## config.mk

```make
export PLATFORM = ihp-sg13g2
export DESIGN_NAME = pubkey_uart_streamer
export DESIGN_NICKNAME = d
export VERILOG_FILES = /design/src/rtl/pubkey_uart_pkg.sv /design/src/rtl/uart_tx_byte.sv /design/src/rtl/pubkey_uart_streamer.sv
export SDC_FILE = /design/constraint.sdc
export NUM_CORES = 1
export LEC_CHECK = 0
export BUFFER_PORTS_ARGS = -buffer_cell sg13g2_buf_2
export CORE_ASPECT_RATIO = 2
export CORE_UTILIZATION = 25
export CTS_CLUSTER_SIZE = 7
export DETAILED_ROUTE_END_ITERATION = 7
export SLEW_MARGIN = 20
export SYNTH_ARGS = -nofsm -noshare
export SYNTH_HDL_FRONTEND = slang
export SYNTH_SLANG_ARGS = --single-unit
```

## constraint.sdc

```tcl
create_clock -name clk -period 2.1 [get_ports clk]
set_clock_uncertainty 0.15 [all_clocks]
set_input_delay 0.63 -clock clk [delete_from_list [all_inputs] [get_ports clk]]
set_output_delay 0.63 -clock clk [all_outputs]
set_load 0.01 [all_outputs]
```

## src/rtl/pubkey_uart_pkg.sv

```systemverilog
// Shared constants, state encodings and hex helper for the public-key UART streamer.
// Define UART_CRLF_EN to terminate each message with CR LF instead of LF alone.
package pubkey_uart_pkg;

   localparam logic [7:0] ASCII_CR = 8'h0D;
   localparam logic [7:0] ASCII_LF = 8'h0A;
   localparam logic [7:0] NIBBLES  = 8'd128;
`ifdef UART_CRLF_EN
   localparam logic [7:0] MSG_LEN  = 8'd130;
`else
   localparam logic [7:0] MSG_LEN  = 8'd129;
`endif

   typedef enum logic [1:0] {TX_IDLE, TX_START, TX_DATA, TX_STOP} tx_state_e;
   typedef enum logic [1:0] {MSG_IDLE, MSG_SEND, MSG_DONE} msg_state_e;

   // 0-9 map to '0'-'9', 10-15 map to lowercase 'a'-'f'
   function automatic logic [7:0] nibble_to_ascii(input logic [3:0] nib);
      if (nib < 4'd10) return 8'h30 + {4'h0, nib};
      else             return 8'h57 + {4'h0, nib};
   endfunction

endpackage

```

## src/rtl/uart_tx_byte.sv

```systemverilog
// 8N1 byte serialiser; ready is also high in the last stop-bit cycle so the
// next byte can follow with no idle gap.
module uart_tx_byte
   import pubkey_uart_pkg::*;
#(
   parameter int BAUD_DIV = 104
) (
   input  logic       clk,
   input  logic       rst_n,
   input  logic       start,
   input  logic [7:0] byte_in,
   output logic       ready,
   output logic       txd
);

   localparam int               CNT_W     = $clog2(BAUD_DIV);
   localparam logic [CNT_W-1:0] BAUD_LAST = CNT_W'(BAUD_DIV - 1);

   tx_state_e        state, state_nxt;
   logic [CNT_W-1:0] baud_cnt;
   logic [2:0]       bit_idx;
   logic [7:0]       shreg;
   logic             baud_end, load, txd_nxt;

   assign baud_end = (baud_cnt == BAUD_LAST);
   assign ready    = (state == TX_IDLE) || ((state == TX_STOP) && baud_end);
   assign load     = ready && start;

   always_ff @(posedge clk) begin
      if (!rst_n) begin
         state    <= TX_IDLE;
         baud_cnt <= '0;
         bit_idx  <= '0;
         txd      <= 1'b1;
      end else begin
         state    <= state_nxt;
         txd      <= txd_nxt;
         baud_cnt <= ((state == TX_IDLE) || baud_end) ? '0 : baud_cnt + 1'b1;
         if ((state == TX_DATA) && baud_end) bit_idx <= bit_idx + 3'd1;
      end
   end

   // shift register is pure data: loaded on accept, shifted at each data-bit end
   always_ff @(posedge clk) begin
      if (load)                                shreg <= byte_in;
      else if ((state == TX_DATA) && baud_end) shreg <= {1'b0, shreg[7:1]};
   end

   always_comb begin
      state_nxt = state;
      case (state)
         TX_IDLE:  if (start)                          state_nxt = TX_START;
         TX_START: if (baud_end)                       state_nxt = TX_DATA;
         TX_DATA:  if (baud_end && (bit_idx == 3'd7))  state_nxt = TX_STOP;
         TX_STOP:  if (baud_end)                       state_nxt = start ? TX_START : TX_IDLE;
         default:                                      state_nxt = TX_IDLE;
      endcase
   end

   // txd is computed from the next state so the pin is a clean flop output
   always_comb begin
      case (state_nxt)
         TX_START: txd_nxt = 1'b0;
         TX_DATA:  txd_nxt = ((state == TX_DATA) && baud_end) ? shreg[1] : shreg[0];
         default:  txd_nxt = 1'b1;
      endcase
   end

endmodule

```

## src/rtl/pubkey_uart_streamer.sv

```systemverilog
// Accepts one {pub_x, pub_y} key per handshake and streams it as lowercase hex
// over 8N1 UART. Define UART_CRLF_EN for a CR LF terminator (default: LF only).
module pubkey_uart_streamer
   import pubkey_uart_pkg::*;
#(
   parameter int BAUD_DIV = 104
) (
   input  logic         clk,
   input  logic         rst_n,
   input  logic         pk_valid,
   output logic         pk_ready,
   input  logic [255:0] pub_x,
   input  logic [255:0] pub_y,
   output logic         txd,
   output logic         busy,
   output logic         msg_done
);

   msg_state_e   state, state_nxt;
   logic [511:0] hold;
   logic [7:0]   char_idx, next_idx, tx_byte;
   logic         accept, last_char, tx_start, tx_ready;

   assign accept    = pk_valid && (state == MSG_IDLE);
   assign last_char = (char_idx == (MSG_LEN - 8'd1));
   assign next_idx  = char_idx + 8'd1;
   assign tx_start  = accept || ((state == MSG_SEND) && tx_ready && !last_char);

   always_ff @(posedge clk) begin
      if (!rst_n) begin
         state    <= MSG_IDLE;
         char_idx <= '0;
      end else begin
         state <= state_nxt;
         if (accept)        char_idx <= '0;
         else if (tx_start) char_idx <= next_idx;
      end
   end

   // top nibble of hold is always the character after the one on the wire
   always_ff @(posedge clk) begin
      if (accept)        hold <= {pub_x[251:0], pub_y, 4'h0};
      else if (tx_start) hold <= {hold[507:0], 4'h0};
   end

   // first character comes straight from the port so txd falls right after the handshake
   always_comb begin
      if (state == MSG_IDLE)      tx_byte = nibble_to_ascii(pub_x[255:252]);
      else if (next_idx < NIBBLES) tx_byte = nibble_to_ascii(hold[511:508]);
`ifdef UART_CRLF_EN
      else if (next_idx == NIBBLES) tx_byte = ASCII_CR;
`endif
      else                         tx_byte = ASCII_LF;
   end

   always_comb begin
      state_nxt = state;
      case (state)
         MSG_IDLE: if (pk_valid)              state_nxt = MSG_SEND;
         MSG_SEND: if (tx_ready && last_char) state_nxt = MSG_DONE;
         MSG_DONE:                            state_nxt = MSG_IDLE;
         default:                             state_nxt = MSG_IDLE;
      endcase
   end

   always_comb begin
      pk_ready = (state == MSG_IDLE);
      busy     = (state != MSG_IDLE);
      msg_done = (state == MSG_DONE);
   end

   uart_tx_byte #(
      .BAUD_DIV (BAUD_DIV)
   ) u_tx (
      .clk     (clk),
      .rst_n   (rst_n),
      .start   (tx_start),
      .byte_in (tx_byte),
      .ready   (tx_ready),
      .txd     (txd)
   );

endmodule

```

## ihp-sg13g2_excerpts/config.mk

```make
# From ihp-sg13g2/config.mk (excerpt)
# A value set with ?= is a default, which the design's own settings replace.
export DONT_USE_CELLS += \
sg13g2_lgcp_1 \
sg13g2_sighold \
sg13g2_slgcp_1 \
sg13g2_dfrbp_2
export IO_PLACER_V ?= Metal2
export IO_PLACER_H ?= Metal3
export CORE_MARGIN ?= 17.5
export PLACE_DENSITY ?= 0.65
export MIN_ROUTING_LAYER    ?= Metal2
export MAX_ROUTING_LAYER    ?= Metal5
```

## ihp-sg13g2_excerpts/tech.lef

```lef
# From ihp-sg13g2/lef/sg13g2_tech.lef (excerpt)
LAYER Metal1
  TYPE ROUTING ;
  DIRECTION HORIZONTAL ;
  PITCH 0.42 ;
  WIDTH 0.16 ;
END Metal1
LAYER Metal2
  TYPE ROUTING ;
  DIRECTION VERTICAL ;
  PITCH 0.48 ;
  WIDTH 0.20 ;
END Metal2
LAYER Metal3
  TYPE ROUTING ;
  DIRECTION HORIZONTAL ;
  PITCH 0.42 ;
  WIDTH 0.20 ;
END Metal3
LAYER Metal4
  TYPE ROUTING ;
  DIRECTION VERTICAL ;
  PITCH 0.48 ;
  WIDTH 0.20 ;
END Metal4
LAYER Metal5
  TYPE ROUTING ;
  DIRECTION HORIZONTAL ;
  PITCH 0.42 ;
  WIDTH 0.20 ;
END Metal5
# From ihp-sg13g2/lef/sg13g2_stdcell.lef (excerpt)
SITE CoreSite
  CLASS CORE ;
  SIZE 0.48 BY 3.78 ;
END CoreSite
```

## ihp-sg13g2_excerpts/setRC.tcl

```tcl
# From ihp-sg13g2/setRC.tcl (excerpt)
# Resistance in kohm and capacitance in pF, per um of wire. Final timing uses extracted values instead.
set_layer_rc -layer Metal2 -resistance 2.53519E-03 -capacitance 1.69121E-04
set_layer_rc -layer Metal3 -resistance 1.54329E-03 -capacitance 1.82832E-04
set_layer_rc -layer Metal4 -resistance 6.31424E-04 -capacitance 1.66454E-04
set_layer_rc -layer Metal5 -resistance 6.84051E-04 -capacitance 8.57431E-05
set_wire_rc -signal -resistance 2.07259E-03 -capacitance 1.73072E-04
set_wire_rc -clock -resistance 2.48603E-03 -capacitance 1.44812E-04
```

## ihp-sg13g2_excerpts/cells.lib

```liberty
/* An excerpt, not the whole library; the values are those that the flow read. It holds, for a
   selection of cell families, the type with the most total area after synthesis (run 1). Some cells
   of the worst setup path after synthesis (run 1) are included. Some of that path's arcs have their
   delay table, in full. Of an arc's conditions, only those that set its delay on the path are kept.
   Everything else is left out. */
/* ihp-sg13g2/lib/sg13g2_stdcell_typ_1p20V_25C.lib */
library (sg13g2_stdcell_typ_1p20V_25C) {
  delay_model : table_lookup;
  capacitive_load_unit (1,pf);
  leakage_power_unit : "1pW";
  time_unit : "1ns";
  voltage_unit : "1V";
  nom_temperature : 25;
  nom_voltage : 1.2;
  operating_conditions (sg13g2_stdcell_typ_1p20V_25C) {
    process : 1;
    temperature : 25;
    voltage : 1.2;
  }
  lu_table_template (TIMING_DELAY_7x7ds1) {
    variable_1 : input_net_transition;
    variable_2 : total_output_net_capacitance;
  }
  cell (sg13g2_a221oi_1) {
    area : 14.5152;
    pin (Y) {
      direction : "output";
      function : "!((A1*A2)+(B1*B2)+C1)";
      timing () {
        related_pin : "A2";
        timing_sense : negative_unate;
        timing_type : combinational;
        when : "(A1 * B1 * !B2 * !C1)";
        cell_rise (TIMING_DELAY_7x7ds1) {
          index_1 ("0.0186, 0.0966, 0.174, 0.3294, 0.6408, 1.263, 2.5074");
          index_2 ("0.001, 0.0234, 0.039, 0.0648, 0.108, 0.18, 0.3");
          values ( \
            "0.118621, 0.318279, 0.455509, 0.682144, 1.06126, 1.69295, 2.74547", \
            "0.148888, 0.349803, 0.48724, 0.714417, 1.09371, 1.72585, 2.77782", \
            "0.16945, 0.373222, 0.510878, 0.738071, 1.11769, 1.74922, 2.80309", \
            "0.200227, 0.415539, 0.554807, 0.782205, 1.16219, 1.79458, 2.84683", \
            "0.241427, 0.486626, 0.633852, 0.867223, 1.24912, 1.88153, 2.93511", \
            "0.2868, 0.592015, 0.759565, 1.01333, 1.41199, 2.05194, 3.10514", \
            "0.339234, 0.742133, 0.949066, 1.24206, 1.68704, 2.36914, 3.44898" \
          );
        }
      }
    }
    pin (A1) {
      direction : "input";
      capacitance : 0.00296655;
      rise_capacitance : 0.00294125;
      fall_capacitance : 0.00299185;
    }
    pin (A2) {
      direction : "input";
      capacitance : 0.00300247;
      rise_capacitance : 0.00305076;
      fall_capacitance : 0.00295419;
    }
    pin (B1) {
      direction : "input";
      capacitance : 0.00292453;
      rise_capacitance : 0.00291621;
      fall_capacitance : 0.00293285;
    }
    pin (B2) {
      direction : "input";
      capacitance : 0.00302059;
      rise_capacitance : 0.00308525;
      fall_capacitance : 0.00295594;
    }
    pin (C1) {
      direction : "input";
      capacitance : 0.0028559;
      rise_capacitance : 0.00293337;
      fall_capacitance : 0.00277843;
    }
  }
  cell (sg13g2_buf_16) {
    area : 45.36;
    cell_leakage_power : 1385.39;
    pin (X) {
      direction : "output";
      function : "A";
    }
    pin (A) {
      direction : "input";
      capacitance : 0.0170499;
      rise_capacitance : 0.0173358;
      fall_capacitance : 0.016764;
    }
  }
  cell (sg13g2_dfrbpq_1) {
    area : 48.9888;
    cell_leakage_power : 510.516;
    pin (Q) {
      direction : "output";
      function : "IQ";
    }
    pin (CLK) {
      direction : "input";
      capacitance : 0.00276968;
      rise_capacitance : 0.00296935;
      fall_capacitance : 0.00253673;
    }
    pin (D) {
      direction : "input";
      capacitance : 0.00141962;
      rise_capacitance : 0.00140953;
      fall_capacitance : 0.00142972;
    }
    pin (RESET_B) {
      direction : "input";
      capacitance : 0.00508666;
      rise_capacitance : 0.00509659;
      fall_capacitance : 0.00507838;
    }
    ff (IQ,IQN) {
      clear : "RESET_B'";
      clocked_on : "CLK";
      next_state : "D";
    }
  }
  cell (sg13g2_mux2_1) {
    area : 18.144;
    cell_leakage_power : 246.339;
    pin (X) {
      direction : "output";
      function : "(!S*A0)+(S*A1)";
    }
    pin (A0) {
      direction : "input";
      capacitance : 0.00278055;
      rise_capacitance : 0.00282301;
      fall_capacitance : 0.00273808;
    }
    pin (A1) {
      direction : "input";
      capacitance : 0.00288461;
      rise_capacitance : 0.0029269;
      fall_capacitance : 0.00284232;
    }
    pin (S) {
      direction : "input";
      capacitance : 0.00505031;
      rise_capacitance : 0.00509659;
      fall_capacitance : 0.00500403;
    }
  }
  cell (sg13g2_nand4_1) {
    area : 10.8864;
    pin (Y) {
      direction : "output";
      function : "!(A*B*C*D)";
      timing () {
        related_pin : "D";
        timing_sense : negative_unate;
        timing_type : combinational;
        cell_fall (TIMING_DELAY_7x7ds1) {
          index_1 ("0.0186, 0.0966, 0.174, 0.3294, 0.6408, 1.263, 2.5074");
          index_2 ("0.001, 0.0234, 0.039, 0.0648, 0.108, 0.18, 0.3");
          values ( \
            "0.0829563, 0.26089, 0.383439, 0.585524, 0.924268, 1.4886, 2.429", \
            "0.108794, 0.289985, 0.412895, 0.615797, 0.954387, 1.51909, 2.45905", \
            "0.1265, 0.313436, 0.436884, 0.639755, 0.978807, 1.54337, 2.48389", \
            "0.15249, 0.354015, 0.480567, 0.684932, 1.02435, 1.58912, 2.53059", \
            "0.187634, 0.422377, 0.557601, 0.77073, 1.11463, 1.68012, 2.62139", \
            "0.228723, 0.531543, 0.685669, 0.918641, 1.28188, 1.86062, 2.80524", \
            "0.284925, 0.693449, 0.885356, 1.15815, 1.56272, 2.18255, 3.1595" \
          );
        }
      }
    }
    pin (A) {
      direction : "input";
      capacitance : 0.00287103;
      rise_capacitance : 0.00290247;
      fall_capacitance : 0.00283958;
    }
    pin (B) {
      direction : "input";
      capacitance : 0.00301034;
      rise_capacitance : 0.00310698;
      fall_capacitance : 0.00291369;
    }
    pin (C) {
      direction : "input";
      capacitance : 0.00302907;
      rise_capacitance : 0.00313842;
      fall_capacitance : 0.00291972;
    }
    pin (D) {
      direction : "input";
      capacitance : 0.00299934;
      rise_capacitance : 0.00312127;
      fall_capacitance : 0.00287742;
    }
  }
}
```

* Word-level counts from Yosys, hierarchy flattened
Cells that the tools add are included.
Cells by class: bitwise gates (word level) 1, equal/unequal tests 12, order comparisons 3, add/subtract/negate cells 7, multiply operators 0, muxes and demuxes 19, div/mod/pow operators 0, reductions and logical operators 20, shifts and indexed selects 0
Operator list (count):
- $mux 512 | 2
- $mux 8 | 6
- $add 7x4->8 const A | 2
- $add 6x4->7 const A | 2
- $mux 2 | 6
- $add 8x1->8 const B | 1
- $eq 2x2->1 const B | 4
- $eq 8x8->1 const B | 1
- $logic_and 1x1->1 | 8
- $lt 4x4->1 const B | 2
- $lt 8x8->1 const B | 1
- $pmux 2 s4 | 1
- $add 7x1->7 const B | 1
- $eq 7x7->1 const B | 1
- $eq 2x1->1 const B | 3
- $reduce_bool 2->1 | 3
- $logic_not 2->1 | 2
- $pmux 2 s2 | 1
- $reduce_or 2->1 | 2
- $add 3x1->3 const B | 1
- $eq 3x3->1 const B | 1
- $logic_or 1x1->1 | 3
- $mux 1 | 2
- $ne 2x1->1 const B | 1
- 5 further kinds | 5
Word-level totals: output and inout bits 4, memory bits (writable) 0, latch bits 0, memories 0, logic and storage cells 70, register bits 539, memory bits (read-only) 0

* Longest topological paths before layout
Gate-level depths: netlist (run 1).
depth in word-level cells 11, depth in mapped cells 11

* Modules after synthesis
From an unflattened synthesis (run 1), not the netlist that was laid out.
Second synthesis, totals: cells, all modules 1862, area, all modules 50676.1 um^2
By module, submodules not included:
- pubkey_uart_streamer | area an instance 48742.0 um^2, seq. area each 25376.2 um^2, instances 1, cells an instance 1756
- uart_tx_byte | area an instance 1934.1 um^2, seq. area each 1028.8 um^2, instances 1, cells an instance 106

* Worst setup path after synthesis (run 1)
No wires, ideal clock.
kind flip-flop to flip-flop, start point register u_tx.state[0], end point register hold[255], arrival time 1.448 ns, period minus slack after synthesis 1.720 ns, required time 1.828 ns, path buffers 6, stages on the path, launching flop included 12, slack 0.380 ns, cells stage by stage dfrbpq_1 -> buf_8 -> and4_1 -> buf_2 -> nand4_1 -> a221oi_1 -> buf_4 -> buf_16 -> buf_16 -> buf_16 -> mux2_1 -> mux2_1
Between the ends: cells in the longest elaborated chain, start to end 7, elaborated cells between the ends (all ways) 8, classes of those cells 1 x eq/ne; 7 x reduce/logical
Ends and longest elaborated chain:
- from (decl) | RTL line uart_tx_byte.sv:19 | tx_state_e state, state_nxt;
- from (signal assigned) | RTL line uart_tx_byte.sv:36 | state <= state_nxt;
- $eq 2x2->1 | RTL line uart_tx_byte.sv:26 | assign ready = (state == TX_IDLE) || ((state == TX_STOP) && baud_end);
- $logic_and 1x1->1 | RTL line uart_tx_byte.sv:26
- $logic_or 1x1->1 * | RTL line uart_tx_byte.sv:26
- $logic_and 1x1->1 * (2 in series) | RTL line pubkey_uart_streamer.sv:27 | assign tx_start = accept || ((state == MSG_SEND) && tx_ready && !last_char);
- $logic_or 1x1->1 * | RTL line pubkey_uart_streamer.sv:27
- $reduce_bool 2->1 (no line) *
- to (signal assigned) | RTL line pubkey_uart_streamer.sv:42 | if (accept) hold <= {pub_x[251:0], pub_y, 4'h0};
- to (signal assigned) | RTL line pubkey_uart_streamer.sv:43 | else if (tx_start) hold <= {hold[507:0], 4'h0};
- to (decl) | RTL line pubkey_uart_streamer.sv:20 | logic [511:0] hold;
Every way passes the cells marked *; elsewhere a longest branch is shown, timed or not. A chain may end at the register's enable or synchronous reset.

* Worst setup path after layout (run 1)
start point register u_tx.state[0], end point register hold[60]
Same word-level chain as after synthesis.

* The excerpt's cells in the synthesized netlist (run 1)
Cells by type:
- dfrbpq_1 | count 538, area of all instances 26356.0 um^2
- mux2_1 | count 1021, area of all instances 18525.0 um^2
- buf_16 | count 26, area of all instances 1179.4 um^2
- nand4_1 | count 6, area of all instances 65.3 um^2
- a221oi_1 | count 1, area of all instances 14.5 um^2
- other types (27) | count 285, area of all instances 3031.7 um^2
- total | count 1877, area of all instances 49171.9 um^2

* Worst setup path after synthesis (run 1), arc by arc
No wires, ideal clock.
Start of the path: kind flip-flop to flip-flop, launch clock arrival 0.0000 ns
Arc by arc:
- dfrbpq_1 | arc CLK->Q, edges rise->rise, input transition 0.0000 ns, load 0.0087 pF, arc delay 0.1698 ns
- buf_8 | arc A->X, edges rise->rise, input transition 0.0467 ns, load 0.0132 pF, arc delay 0.0743 ns
- and4_1 | arc D->X, edges rise->rise, input transition 0.0216 ns, load 0.0027 pF, arc delay 0.1469 ns
- buf_2 | arc A->X, edges rise->rise, input transition 0.0377 ns, load 0.0088 pF, arc delay 0.0772 ns
- nand4_1 | arc D->Y, edges rise->fall, input transition 0.0308 ns, load 0.0054 pF, arc delay 0.1224 ns
- a221oi_1 | arc A2->Y, edges fall->rise, input transition 0.1076 ns, load 0.0039 pF, arc delay 0.1775 ns
- buf_4 | arc A->X, edges rise->rise, input transition 0.1196 ns, load 0.0435 pF, arc delay 0.1569 ns
- buf_16 | arc A->X, edges rise->rise, input transition 0.0625 ns, load 0.0956 pF, arc delay 0.0960 ns
- buf_16 | arc A->X, edges rise->rise, input transition 0.0392 ns, load 0.1387 pF, arc delay 0.0933 ns
- buf_16 | arc A->X, edges rise->rise, input transition 0.0487 ns, load 0.0510 pF, arc delay 0.0804 ns
- mux2_1 | arc S->X, edges rise->fall, input transition 0.0279 ns, load 0.0028 pF, arc delay 0.1480 ns
- mux2_1 | arc A1->X, edges fall->fall, input transition 0.0350 ns, load 0.0014 pF, arc delay 0.1051 ns
End of the path: arrival time 1.4478 ns, required time 1.8282 ns, slack 0.3805 ns

==> reports/qor.yml, run 1 <==
sta:
  drv_fanout: 1
  slew_viol_final: 0
  hold_violations: 0
  worst_pin_slew_ns: 0.284
  fin_hold_ws_ns: 0.148
  slew_headroom_pct: 88.7
  max_freq_ghz: 0.510
  period_share_pct: 93.4
  rsz0062_at_grt: "true"
  min_period_ns: 1.96
  setup_violations: 0
layout:
  finalNetCount: 3615
  area_delta_synth_final_pct: 26.1
  diodes: 0
  fin_area_um2: 62000
  drive_gt1_share_pct: 23.8
die:
  initial_core_util_pct: 25.2
  die_x_um: 349
  num_rows: 165
  dieArea_um2: 231000
  num_io_pins: 519
  tap_cells: 0
  core-area_um2: 195000
  die_h_um: 662
synth:
  synth_common_cells: "mux2_1 (1021), dfrbpq_1 (538), buf_1 (71), buf_8 (36), buf_16 (26)"
  syn_area_per_cell_um2: 26.2
  synth.cell_area_um2: 49200
  ys_warn_count: 1
  ys_seq_area_share_pct: 53.6
  synth_cell_type_count: 32
  synth_area_leader_cell: "dfrbpq_1"
  ys_ff_latch: 538
  synth_most_common_cell: "mux2_1"
  syn-instance-count: 1877
  ys_top_cells_by_area: "dfrbpq_1 (54%), mux2_1 (38%), buf_16 (2.4%), buf_8 (1.7%), buf_1 (1.0%)"
  synth_top_area_share_pct: 53.6
  synth_ff_type: "dfrbpq_1"
cts:
  cts-root-buf: "buf_16"
  cts_buffers: 94
  h-tree-depth: 4
  clk_pin_slew_worst_paths_ns: 0.02
  tritoncts: "done"
  cts.sinks: 538
  cts_buffer_depth: 3
  insertion_delay_ns: 0.35
run_status:
  violations: "max-fanout violations"
  status: "finished with violations"
detailed_routing:
  drt_pass1_iterations: 5
  wl_per_cell_um: 37.5
  ant_nets: 0
  postRouteWirelength_um: 116000
  drc: 0
  drtIter0Drc: 848
  dr_total_vias: 17081
  viasPerCell: 5.51
worst_setup_path:
  r2r_start: "u_tx.state[0]"
  crit_path_cell_trace: "and4_1 -> nand4_1 -> a221oi_1 -> buf_2 -> buf_2 -> buf_8 -> buf_2 -> buf_2 -> mux2_1 -> mux2_1"
  worst_ep_arrival_time_ns: 2.04
  cp_max_fo: 8
  cp_slowest_cell: "dfrbpq_1"
  crit_top_cell: "buf_2"
  crit_path_start_kind: "register"
  rr_worst_depth: 10
  critical_path_class: "register to register"
  slowest_delay_ns: 0.21
  r2r-end: "hold[60]"
  cp-end-kind: "register"
  cp.required_ns: 2.18
  ff2ff_setup_slack_ns: 0.14
min_path:
  hold-path-cell-count: 2
  hold_path.class: "register to register"
  holdCritStartpoint: "hold[6]"
  whs_endpoint: "hold[6]"
global_routing:
  use_metal2_pct: 15.8
  grt_pass1_vias: 18516
  grt_util_metal4_pct: 0.892
  globalRouteTotalUtil_pct: 6.45
  grt_pass1_wl_um: 160000
  grt_remaining_overflow: 0
  grt_max_degree: 17
  top_usage_layer: "Metal2"
  gr-usage-metal3_pct: 9.76
  antenna_found_initial: 3
place:
  io_buffers: 518
  placed_cell_area_um2: 57600
  dp_hpwl_um: 97100
  gp_congestion: 0.746
pwr:
  p_leak_nw: 8780
  vdd_drop_max_mv: 9.10
  p_per_area_nw_per_um2: 506
job:
  maxCapViolCount: 0
-- repair_timing --
item / CTS / global route
cloned: 0 / 0
hold buffers: 0 / 0
endpoints found under the setup margin: 10 / 21
setup buffers: 1 / 0
pin swaps: 1 / 1
gates resized for setup: 0 / 2
-- layer usage --
metal,up-vias,routed length [µm]
Metal5,-,50
Metal4,6,6070
Metal3,315,49600
Metal2,7603,60600
Metal1,9157,-
-- layout by cell type, fill, tap and decap left out, types with 7 or more instances in the layout --
cell type and instances:
xor2_1 7, a21oi_1 11, inv_1 10, buf_4 13, buf_1 102, nand2b_1 9, buf_8 38, nand2_1 18
buf_16 99, tiehi 538, dfrbpq_1 538, buf_2 585, a21o_1 9, o21ai_1 10, nor2_1 23, mux2_1 1021
nand3_1 20
-- stage by stage --
step / setup TNS [ns] / instances / power [mW] / setup WS, ns / util, %
global route: -0.0441 / 3102 / 32.5 / -0.0133 / 31.8
CTS: 0 / 3102 / 31.6 / 0.0380 / 31.8
finish: 0 / 3102 / 31.3 / 0.139 / 31.8
detailed placement: 0 / 3003 / 21.4 / 0.0521 / 29.5
floorplan: 0 / 2414 / 20.3 / 0.380 / -
global placement: 0 / 3003 / 21.3 / 0.0304 / 29.5
-- how the worst max path moves through the flow --
stage / slack (ns) / from / to / cells past startpoint
after floorplan: 0.38 / u_tx.state[0] / hold[255] / 11
after global placement: 0.03 / u_tx.state[0] / hold[68] / 9
after detailed placement: 0.05 / u_tx.state[0] / hold[83] / 9
after CTS: 0.04 / u_tx.state[0] / hold[42] / 10
after global routing: -0.01 / u_tx.baud_cnt[1] / hold[55] / 10
final: 0.14 / u_tx.state[0] / hold[60] / 10
-- area by class of cell --
class / count / area (µm²)
inverters: 10 / 56.2
clock buffers: 97 / 4400
repair buffers: 740 / 7220
clock inverters: 1 / 5.44
fillers: 12415 / 133000
flip-flops and latches: 538 / 26400
multi-input cells: 1178 / 20000
tie cells: 538 / 3900
-- cells by family after synthesis --
family / share of synthesized area (%)
mux: 37.7
xor+xnor: 0.384
other cells: 0.0148
buf+inv: 5.63
simple gates: 1.98
compound gates: 0.716
flops: 53.6
-- critical path: cells and delay by family, from the launching register on --
family | cells | cell delay [ns]
mux | 2 | 0.30
compound gates | 1 | 0.18
simple gates | 2 | 0.37
buf+inv | 5 | 0.63
flops | 1 | 0.21
-- state kept, by name (all words and copies together), names as in the netlist --
name	count
char_idx	8
hold	508
state	2
u_tx.baud_cnt	7
u_tx.bit_idx	3
u_tx.shreg	7
u_tx.state	2
u_tx.txd	1
-- report_power, final --
group | switching [mW] | internal, mW | total [mW]
sequential | 0.800 | 16.4 | 17.2
clock | 3.36 | 6.70 | 10.1
combinational | 1.27 | 2.82 | 4.09
Power figures use the tool's default switching activity.
==> run 2, diff against run 1 <==
==> constraint.sdc (replaced) <==
create_clock -name clk -period 1.9 [get_ports clk]
set_clock_uncertainty 0.15 [all_clocks]
set_input_delay 0.57 -clock clk [delete_from_list [all_inputs] [get_ports clk]]
set_output_delay 0.57 -clock clk [all_outputs]
set_load 0.01 [all_outputs]
==> run 2 against run 1 <==
  * Worst setup slack got worse by 0.089 ns
  * Maximum frequency grew 6.0%
  * First-iteration DRC count down 2.4%
  * The run still ends with max-fanout violations unresolved
  * Sequential cell count unchanged
  * Highest routed layer unchanged
  * Largest cell class unchanged
==> reports/qor.yml, run 2 (synthesis results as in run 1) <==
layout:
  final_cell_mix: "mux2_1 (1021), buf_2 (570), dfrbpq_1 (538), tiehi (538), buf_16 (131)"
  final_common_cell: "mux2_1"
  reg_top3: "hold (508), char_idx (8)"
  drive_gt1_share_pct: 25.0  # +1.3 points
  area_delta_synth_final_pct: 29.6
  layout.cells.non_filler: 3124  # +0.71%
  regMostFlops: "hold"
  largest_reg_flops: 508  # unchanged
  finalNetCount: 3637  # +0.61%
  fillCellCount: 12234  # -1.5%
  diodes: 0  # unchanged
  final_util_pct: 32.6  # +0.89 points
worst_setup_path:
  cp_max_fo: 8  # unchanged
  cp-startpoint: "u_tx.baud_cnt[1]"
  crit_path_start_kind: "register"
  crit_path_cell_trace: "and4_1 -> nand4_1 -> a221oi_1 -> buf_8 -> buf_8 -> buf_8 -> buf_4 -> mux2_1 -> mux2_1"
  critical_path_class: "register to register"
  slowest_delay_ns: 0.24  # +0.03 ns
  crit_top_cell: "buf_8"
  cp-end-kind: "register"
  r2r_start: "u_tx.baud_cnt[1]"
  rr_worst_depth: 9  # -1
  cp_slowest_cell: "a221oi_1"
  cp.required_ns: 1.98  # -0.20 ns
  r2r-end: "hold[229]"
  worst_ep_arrival_time_ns: 1.93  # -0.11 ns
  ff2ff_setup_slack_ns: 0.05  # -0.09 ns
die:
  die_h_um: 662  # unchanged
  die_x_um: 349  # unchanged
  tap_cells: 0  # unchanged
  dieArea_um2: 231000  # unchanged
  num_io_pins: 519  # unchanged
  initial_core_util_pct: 25.2  # unchanged
  num_rows: 165  # unchanged
  core-area_um2: 195000  # unchanged
sta:
  hold_violations: 0  # unchanged
  max_freq_ghz: 0.540  # +6.0%
  period_share_pct: 97.4  # +4.0 points
  min_period_ns: 1.85  # -0.111 ns
  rsz0062_at_grt: "true"
  drv_fanout: 1  # unchanged
  worst_pin_slew_ns: 0.317  # +0.0324 ns
  setup_violations: 0  # unchanged
  slew_viol_final: 0  # unchanged
  slew_headroom_pct: 87.4  # -1.3 points
  fin_hold_ws_ns: 0.152  # +0.00429 ns
  setup_tns_ns: 0  # unchanged
cts:
  h-tree-depth: 4  # unchanged
  cts_buffer_depth: 3  # unchanged
  clk_pin_slew_worst_paths_ns: 0.02  # about the same
  insertion_delay_ns: 0.36  # about the same
  cts_buffers: 94  # unchanged
  ctsHoldBuffers: 0  # unchanged
  cts.sinks: 538  # unchanged
  cts-root-buf: "buf_16"
  tritoncts: "done"
min_path:
  holdCritStartpoint: "hold[7]"
  hold-path-cell-count: 2  # unchanged
  whs_endpoint: "hold[7]"
  hold_path.class: "register to register"
detailed_routing:
  viasPerCell: 5.56  # +0.91%
  ant_nets: 0  # unchanged
  drt_pass1_iterations: 4  # -1
  drtIter0Drc: 828  # -2.4%
  dr_total_vias: 17358  # +1.6%
  drc: 0  # unchanged
  postRouteWirelength_um: 118000  # +1.7%
  wl_per_cell_um: 37.9  # +1.0%
global_routing:
  globalRouteTotalUtil_pct: 6.55  # +0.11 points
  antenna_found_initial: 3  # unchanged
  grt_pass1_wl_um: 163000  # +2.0%
  grt_max_degree: 17  # unchanged
  grt_remaining_overflow: 0  # unchanged
  grt_pass1_vias: 18964  # +2.4%
pwr:
  vdd_drop_max_mv: 6.27  # -31%
  p_per_area_nw_per_um2: 548  # +8.3%
  total_power_mw: 34.9  # +11%
  p_leak_nw: 8740  # -0.43%
place:
  placed_cells: 3003  # unchanged
  io_buffers: 518  # unchanged
  gp_congestion: 0.726  # -2.7%
  dp_hpwl_um: 98600  # +1.6%
job:
  maxCapViolCount: 0  # unchanged
run_status:
  status: "finished with violations"
  violations: "max-fanout violations"
run 2: changes by cell type in the layout (fill, tap and decap cells not counted), moves of 5 or more:
cell    change
buf_1      -21
buf_2      -15
buf_4       +5
buf_8      +21
buf_16     +32
run 2: stage by stage:
| step | setup slack [ns] | cell area, µm² |
|---|---|---|
| floorplan | 0.180 | 53100 |
| global placement | -0.0240 | 57700 |
| detailed placement | -0.0146 | 57700 |
| CTS | 0.00101 | 62200 |
| global route | -0.0694 | 63700 |
| finish | 0.0494 | 63700 |
run 2: area by class of cell:
class	instances	area, µm²	area share (%)
tie	538	3900	6.13
inverter	10	56.2	0.0883
clock inverter	1	5.44	0.00854
clock buffer	97	4400	6.91
sequential	538	26400	41.4
multi-input combinational	1178	20000	31.5
timing repair buffer	762	8950	14.1
run 2: worst max-delay path: cells and delay by family (launching register included):
family,cells,cell delay (ns)
muxes,2,0.29
buffers and inverters,4,0.52
AOI/OAI and AO/OA,1,0.24
DFF,1,0.18
and+or+nand+nor,2,0.33
run 2: layer usage:
layer	global-route usage, %	vias to the layer above	wire length, µm
Metal5	0	-	43
Metal4	0.656	6	5190
Metal3	9.92	299	50300
Metal2	16.3	7848	62700
Metal1	-	9205	-
run 2: where the power goes:
part	total [mW]	internal (mW)	switching, mW
registers	19.0	18.1	0.887
clock network	11.1	7.41	3.70
logic	4.79	3.32	1.47
run 2: worst max-delay path by stage:
stage | to | slack, ns | depth (start not counted)
detailed placement | hold[126] | -0.01 | 9
finish | hold[229] | 0.05 | 9
floorplan | hold[255] | 0.18 | 11
global route | hold[484] | -0.07 | 8
CTS | hold[476] | 0.001 | 8
global placement | hold[126] | -0.02 | 9
run 2: timing repair:
action | 4_1_cts | 5_1_grt
cloned | 0 | 0
setup buffers | 0 | 23
gates resized for setup | 4 | 135
setup endpoints to repair | 24 | 416
pin swaps | 1 | 5
==> run 3, diff against run 2 <==
--- a/config.mk
+++ b/config.mk
@@ -5,6 +5,7 @@
 export SDC_FILE = /design/constraint.sdc
 export NUM_CORES = 1
 export LEC_CHECK = 0
+export ABC_AREA = 1
 export BUFFER_PORTS_ARGS = -buffer_cell sg13g2_buf_2
 export CORE_ASPECT_RATIO = 2
 export CORE_UTILIZATION = 25
==> run 3 against run 2 <==
  * Sequential power increased by 8%
  * The run still ends with max-fanout violations unresolved
  * Synthesized cell count increased by 86%
  * Maximum frequency up 7.3%
  * Die area increased by 3.8%
  * Largest power group unchanged
  * Core utilization is 0.49 points lower
==> reports/qor.yml, run 3 <==
detailed_routing:
  postRouteWirelength_um: 119000  # +0.78%
  ant_nets: 0  # unchanged
  drc: 0  # unchanged
  wl_per_cell_um: 24.4  # -35%
  dr_total_vias: 25096  # +45%
  drtIter0Drc: 1310  # +58%
  viasPerCell: 5.15  # -7.4%
  drt_pass1_iterations: 5  # +1
pwr:
  p_leak_nw: 8950  # +2.4%
  total_power_mw: 38.5  # +10%
  combPwrFrac_pct: 17.7  # +4.0 points
  p_int_mw: 30.1  # +4.2%
  vdd_drop_max_mv: 8.59  # +37%
  switching_share_pct: 21.9  # +4.5 points
  p_seq_share_pct: 53.4  # -1.0 points
  clockPowerShare_pct: 28.9  # -2.9 points
  p_sw_mw: 8.41  # +39%
  p_per_area_nw_per_um2: 589  # +7.6%
place:
  io_buffers: 518  # unchanged
  dp_hpwl_um: 98700  # +0.10%
  gp_congestion: 0.603  # -17%
  placed_cells: 4775  # +59%
sta:
  period_share_pct: 90.8  # -6.6 points
  hold_violations: 0  # unchanged
  worst_pin_slew_ns: 0.374  # +0.0571 ns
  rsz0062_at_grt: "true"
  max_freq_ghz: 0.580  # +7.3%
  setup_violations: 0  # unchanged
  drv_fanout: 1  # unchanged
  min_period_ns: 1.73  # -0.125 ns
  slew_viol_final: 0  # unchanged
  slew_headroom_pct: 85.1  # -2.3 points
global_routing:
  grt_pass1_wl_um: 179000  # +9.4%
  antenna_found_initial: 0  # -3
  grt_max_degree: 17  # unchanged
  grt_pass1_vias: 25521  # +35%
  globalRouteTotalUtil_pct: 6.45  # -0.10 points
  grt_remaining_overflow: 0  # unchanged
worst_setup_path:
  worst_ep_arrival_time_ns: 1.79  # -0.14 ns
  cp_max_fo: 8  # unchanged
  cp.required_ns: 1.97  # about the same
  crit_path_start_kind: "register"
  critical_path_class: "register to register"
  cp-end-kind: "register"
die:
  tap_cells: 0  # unchanged
  initial_core_util_pct: 25.2  # +0.027 points
  die_x_um: 355  # +1.8%
  num_rows: 168  # +1.8%
  die_h_um: 675  # +1.9%
  dieArea_um2: 240000  # +3.8%
  num_io_pins: 519  # unchanged
  core-area_um2: 203000  # +4.0%
synth:
  synth_most_common_cell: "dfrbpq_1"
  ys_warn_count: 1  # unchanged
  synth_ff_type: "dfrbpq_1"
  syn-instance-count: 3491  # +86%
  synth_area_leader_cell: "dfrbpq_1"
  ys_ff_latch: 538  # unchanged
  synth.cell_area_um2: 51200  # +4.1%
  synth_top_area_share_pct: 51.5  # -2.1 points
  synth_common_cells: "dfrbpq_1 (538), nand2_1 (537), nor2_1 (534), inv_1 (529), a21oi_1 (522)"
  ys_seq_area_share_pct: 51.5  # -2.1 points
  ys_top_cells_by_area: "dfrbpq_1 (51%), a21oi_1 (9.2%), o21ai_1 (9.2%), nand2_1 (7.6%), nor2_1 (7.6%)"
  synth_cell_type_count: 26  # -19%
  syn_area_per_cell_um2: 14.7  # -44%
layout:
  area_delta_synth_final_pct: 27.5
  largest_reg_flops: 508  # unchanged
  drive_gt1_share_pct: 17.3  # -7.7 points
  finalNetCount: 5390  # +48%
  regMostFlops: "hold"
  final_common_cell: "buf_2"
  reg_top3: "hold (508), char_idx (8)"
  fillCellCount: 13533  # +11%
  final_cell_mix: "buf_2 (630), dfrbpq_1 (538), tiehi (538), nand2_1 (536), nor2_1 (531)"
  diodes: 0  # unchanged
  layout.cells.non_filler: 4877  # +56%
cts:
  cts_buffers: 94  # unchanged
  cts_buffer_depth: 3  # unchanged
  cts.sinks: 538  # unchanged
  insertion_delay_ns: 0.36  # about the same
  ctsHoldBuffers: 0  # unchanged
  tritoncts: "done"
  h-tree-depth: 4  # unchanged
  cts-root-buf: "buf_16"
  clk_pin_slew_worst_paths_ns: 0.02  # about the same
job:
  maxCapViolCount: 0  # unchanged
min_path:
  hold_path.class: "register to register"
run_status:
  violations: "max-fanout violations"
  status: "finished with violations"
-- run 3: cells by family (layout without fill, tap and decap cells) --
group	Yosys count	count (layout)	share of synthesized area, %
AO/OA/AOI/OAI	1043	1043	18.5
buffers and inverters	771	1620	13.4
flip-flops	538	538	51.5
XOR/XNOR	8	8	0.227
other	1	538	0.0142
AND/OR/NAND/NOR	1130	1130	16.3
-- run 3: power by group through the flow --
stage | registers (mW) | logic (mW) | clock network (mW)
3_5_place_dp | 20.7 | 6.79 | 0
5_1_grt | 20.7 | 7.81 | 11.8
3_3_place_gp | 20.6 | 6.64 | 0
6_report | 20.5 | 6.80 | 11.1
4_1_cts | 20.6 | 6.87 | 11.3
2_1_floorplan | 20.5 | 4.89 | 0
-- run 3: stage by stage --
stage	hold slack [ns]	instance area [µm²]	worst slack [ns]	utilization, %	setup TNS [ns]
final	0.130	65300	0.175	32.2	0
after global routing	0.124	65300	-0.0122	32.2	-0.0346
after CTS	0.116	65200	0.00935	32.1	0
after detailed placement	0.130	60800	-0.273	29.9	-29.72
after global placement	0.126	60700	-0.0940	29.9	-1.68
after floorplan	0.109	55100	0.417	-	0
-- run 3: worst paths after layout --
| path | from | to | slack, ns | cells after the start |
|---|---|---|---|---|
| worst min register to register | u_tx.baud_cnt[0] | u_tx.baud_cnt[0] | 0.13 | 1 |
| worst max-delay path | u_tx.baud_cnt[3] | hold[14] | 0.17 | 14 |
| worst max register to register | u_tx.baud_cnt[3] | hold[14] | 0.17 | 14 |
| worst min-delay path | u_tx.baud_cnt[0] | u_tx.baud_cnt[0] | 0.13 | 1 |
-- run 3: area by class of cell --
class	instances	area (µm²)	share of cell area [%]
clock buffers	97	4400	6.74
clock inverters	1	5.44	0.00834
multi-input cells	2181	18000	27.5
tie cells	538	3900	5.98
repair buffers	990	9750	14.9
flip-flops and latches	538	26400	40.4
inverters	532	2910	4.45
-- run 3: worst max-delay path, stage by stage (launching register included) --
cell      delay (ns)
dfrbpq_1        0.18
inv_2           0.04
nand2_1         0.07
nor2_2          0.10
nand2_2         0.08
nand2_2         0.05
nand3_1         0.09
buf_4           0.11
nand2_2         0.07
buf_8           0.12
buf_2           0.12
buf_4           0.13
buf_1           0.15
nand2_1         0.07
o21ai_1         0.04
-- run 3: timing repair --
item,in CTS,in global routing
resized for setup,4,23
setup buffers,1,3
pin swaps,0,3
setup endpoints to repair,191,182
-- run 3: layer usage --
metal,wire length [µm],track usage (%),vias to the layer above
Metal2,65800,16.6,10976
Metal3,49700,9.56,426
Metal5,15,0,-
Metal4,3690,0.335,6
Metal1,-,-,13688
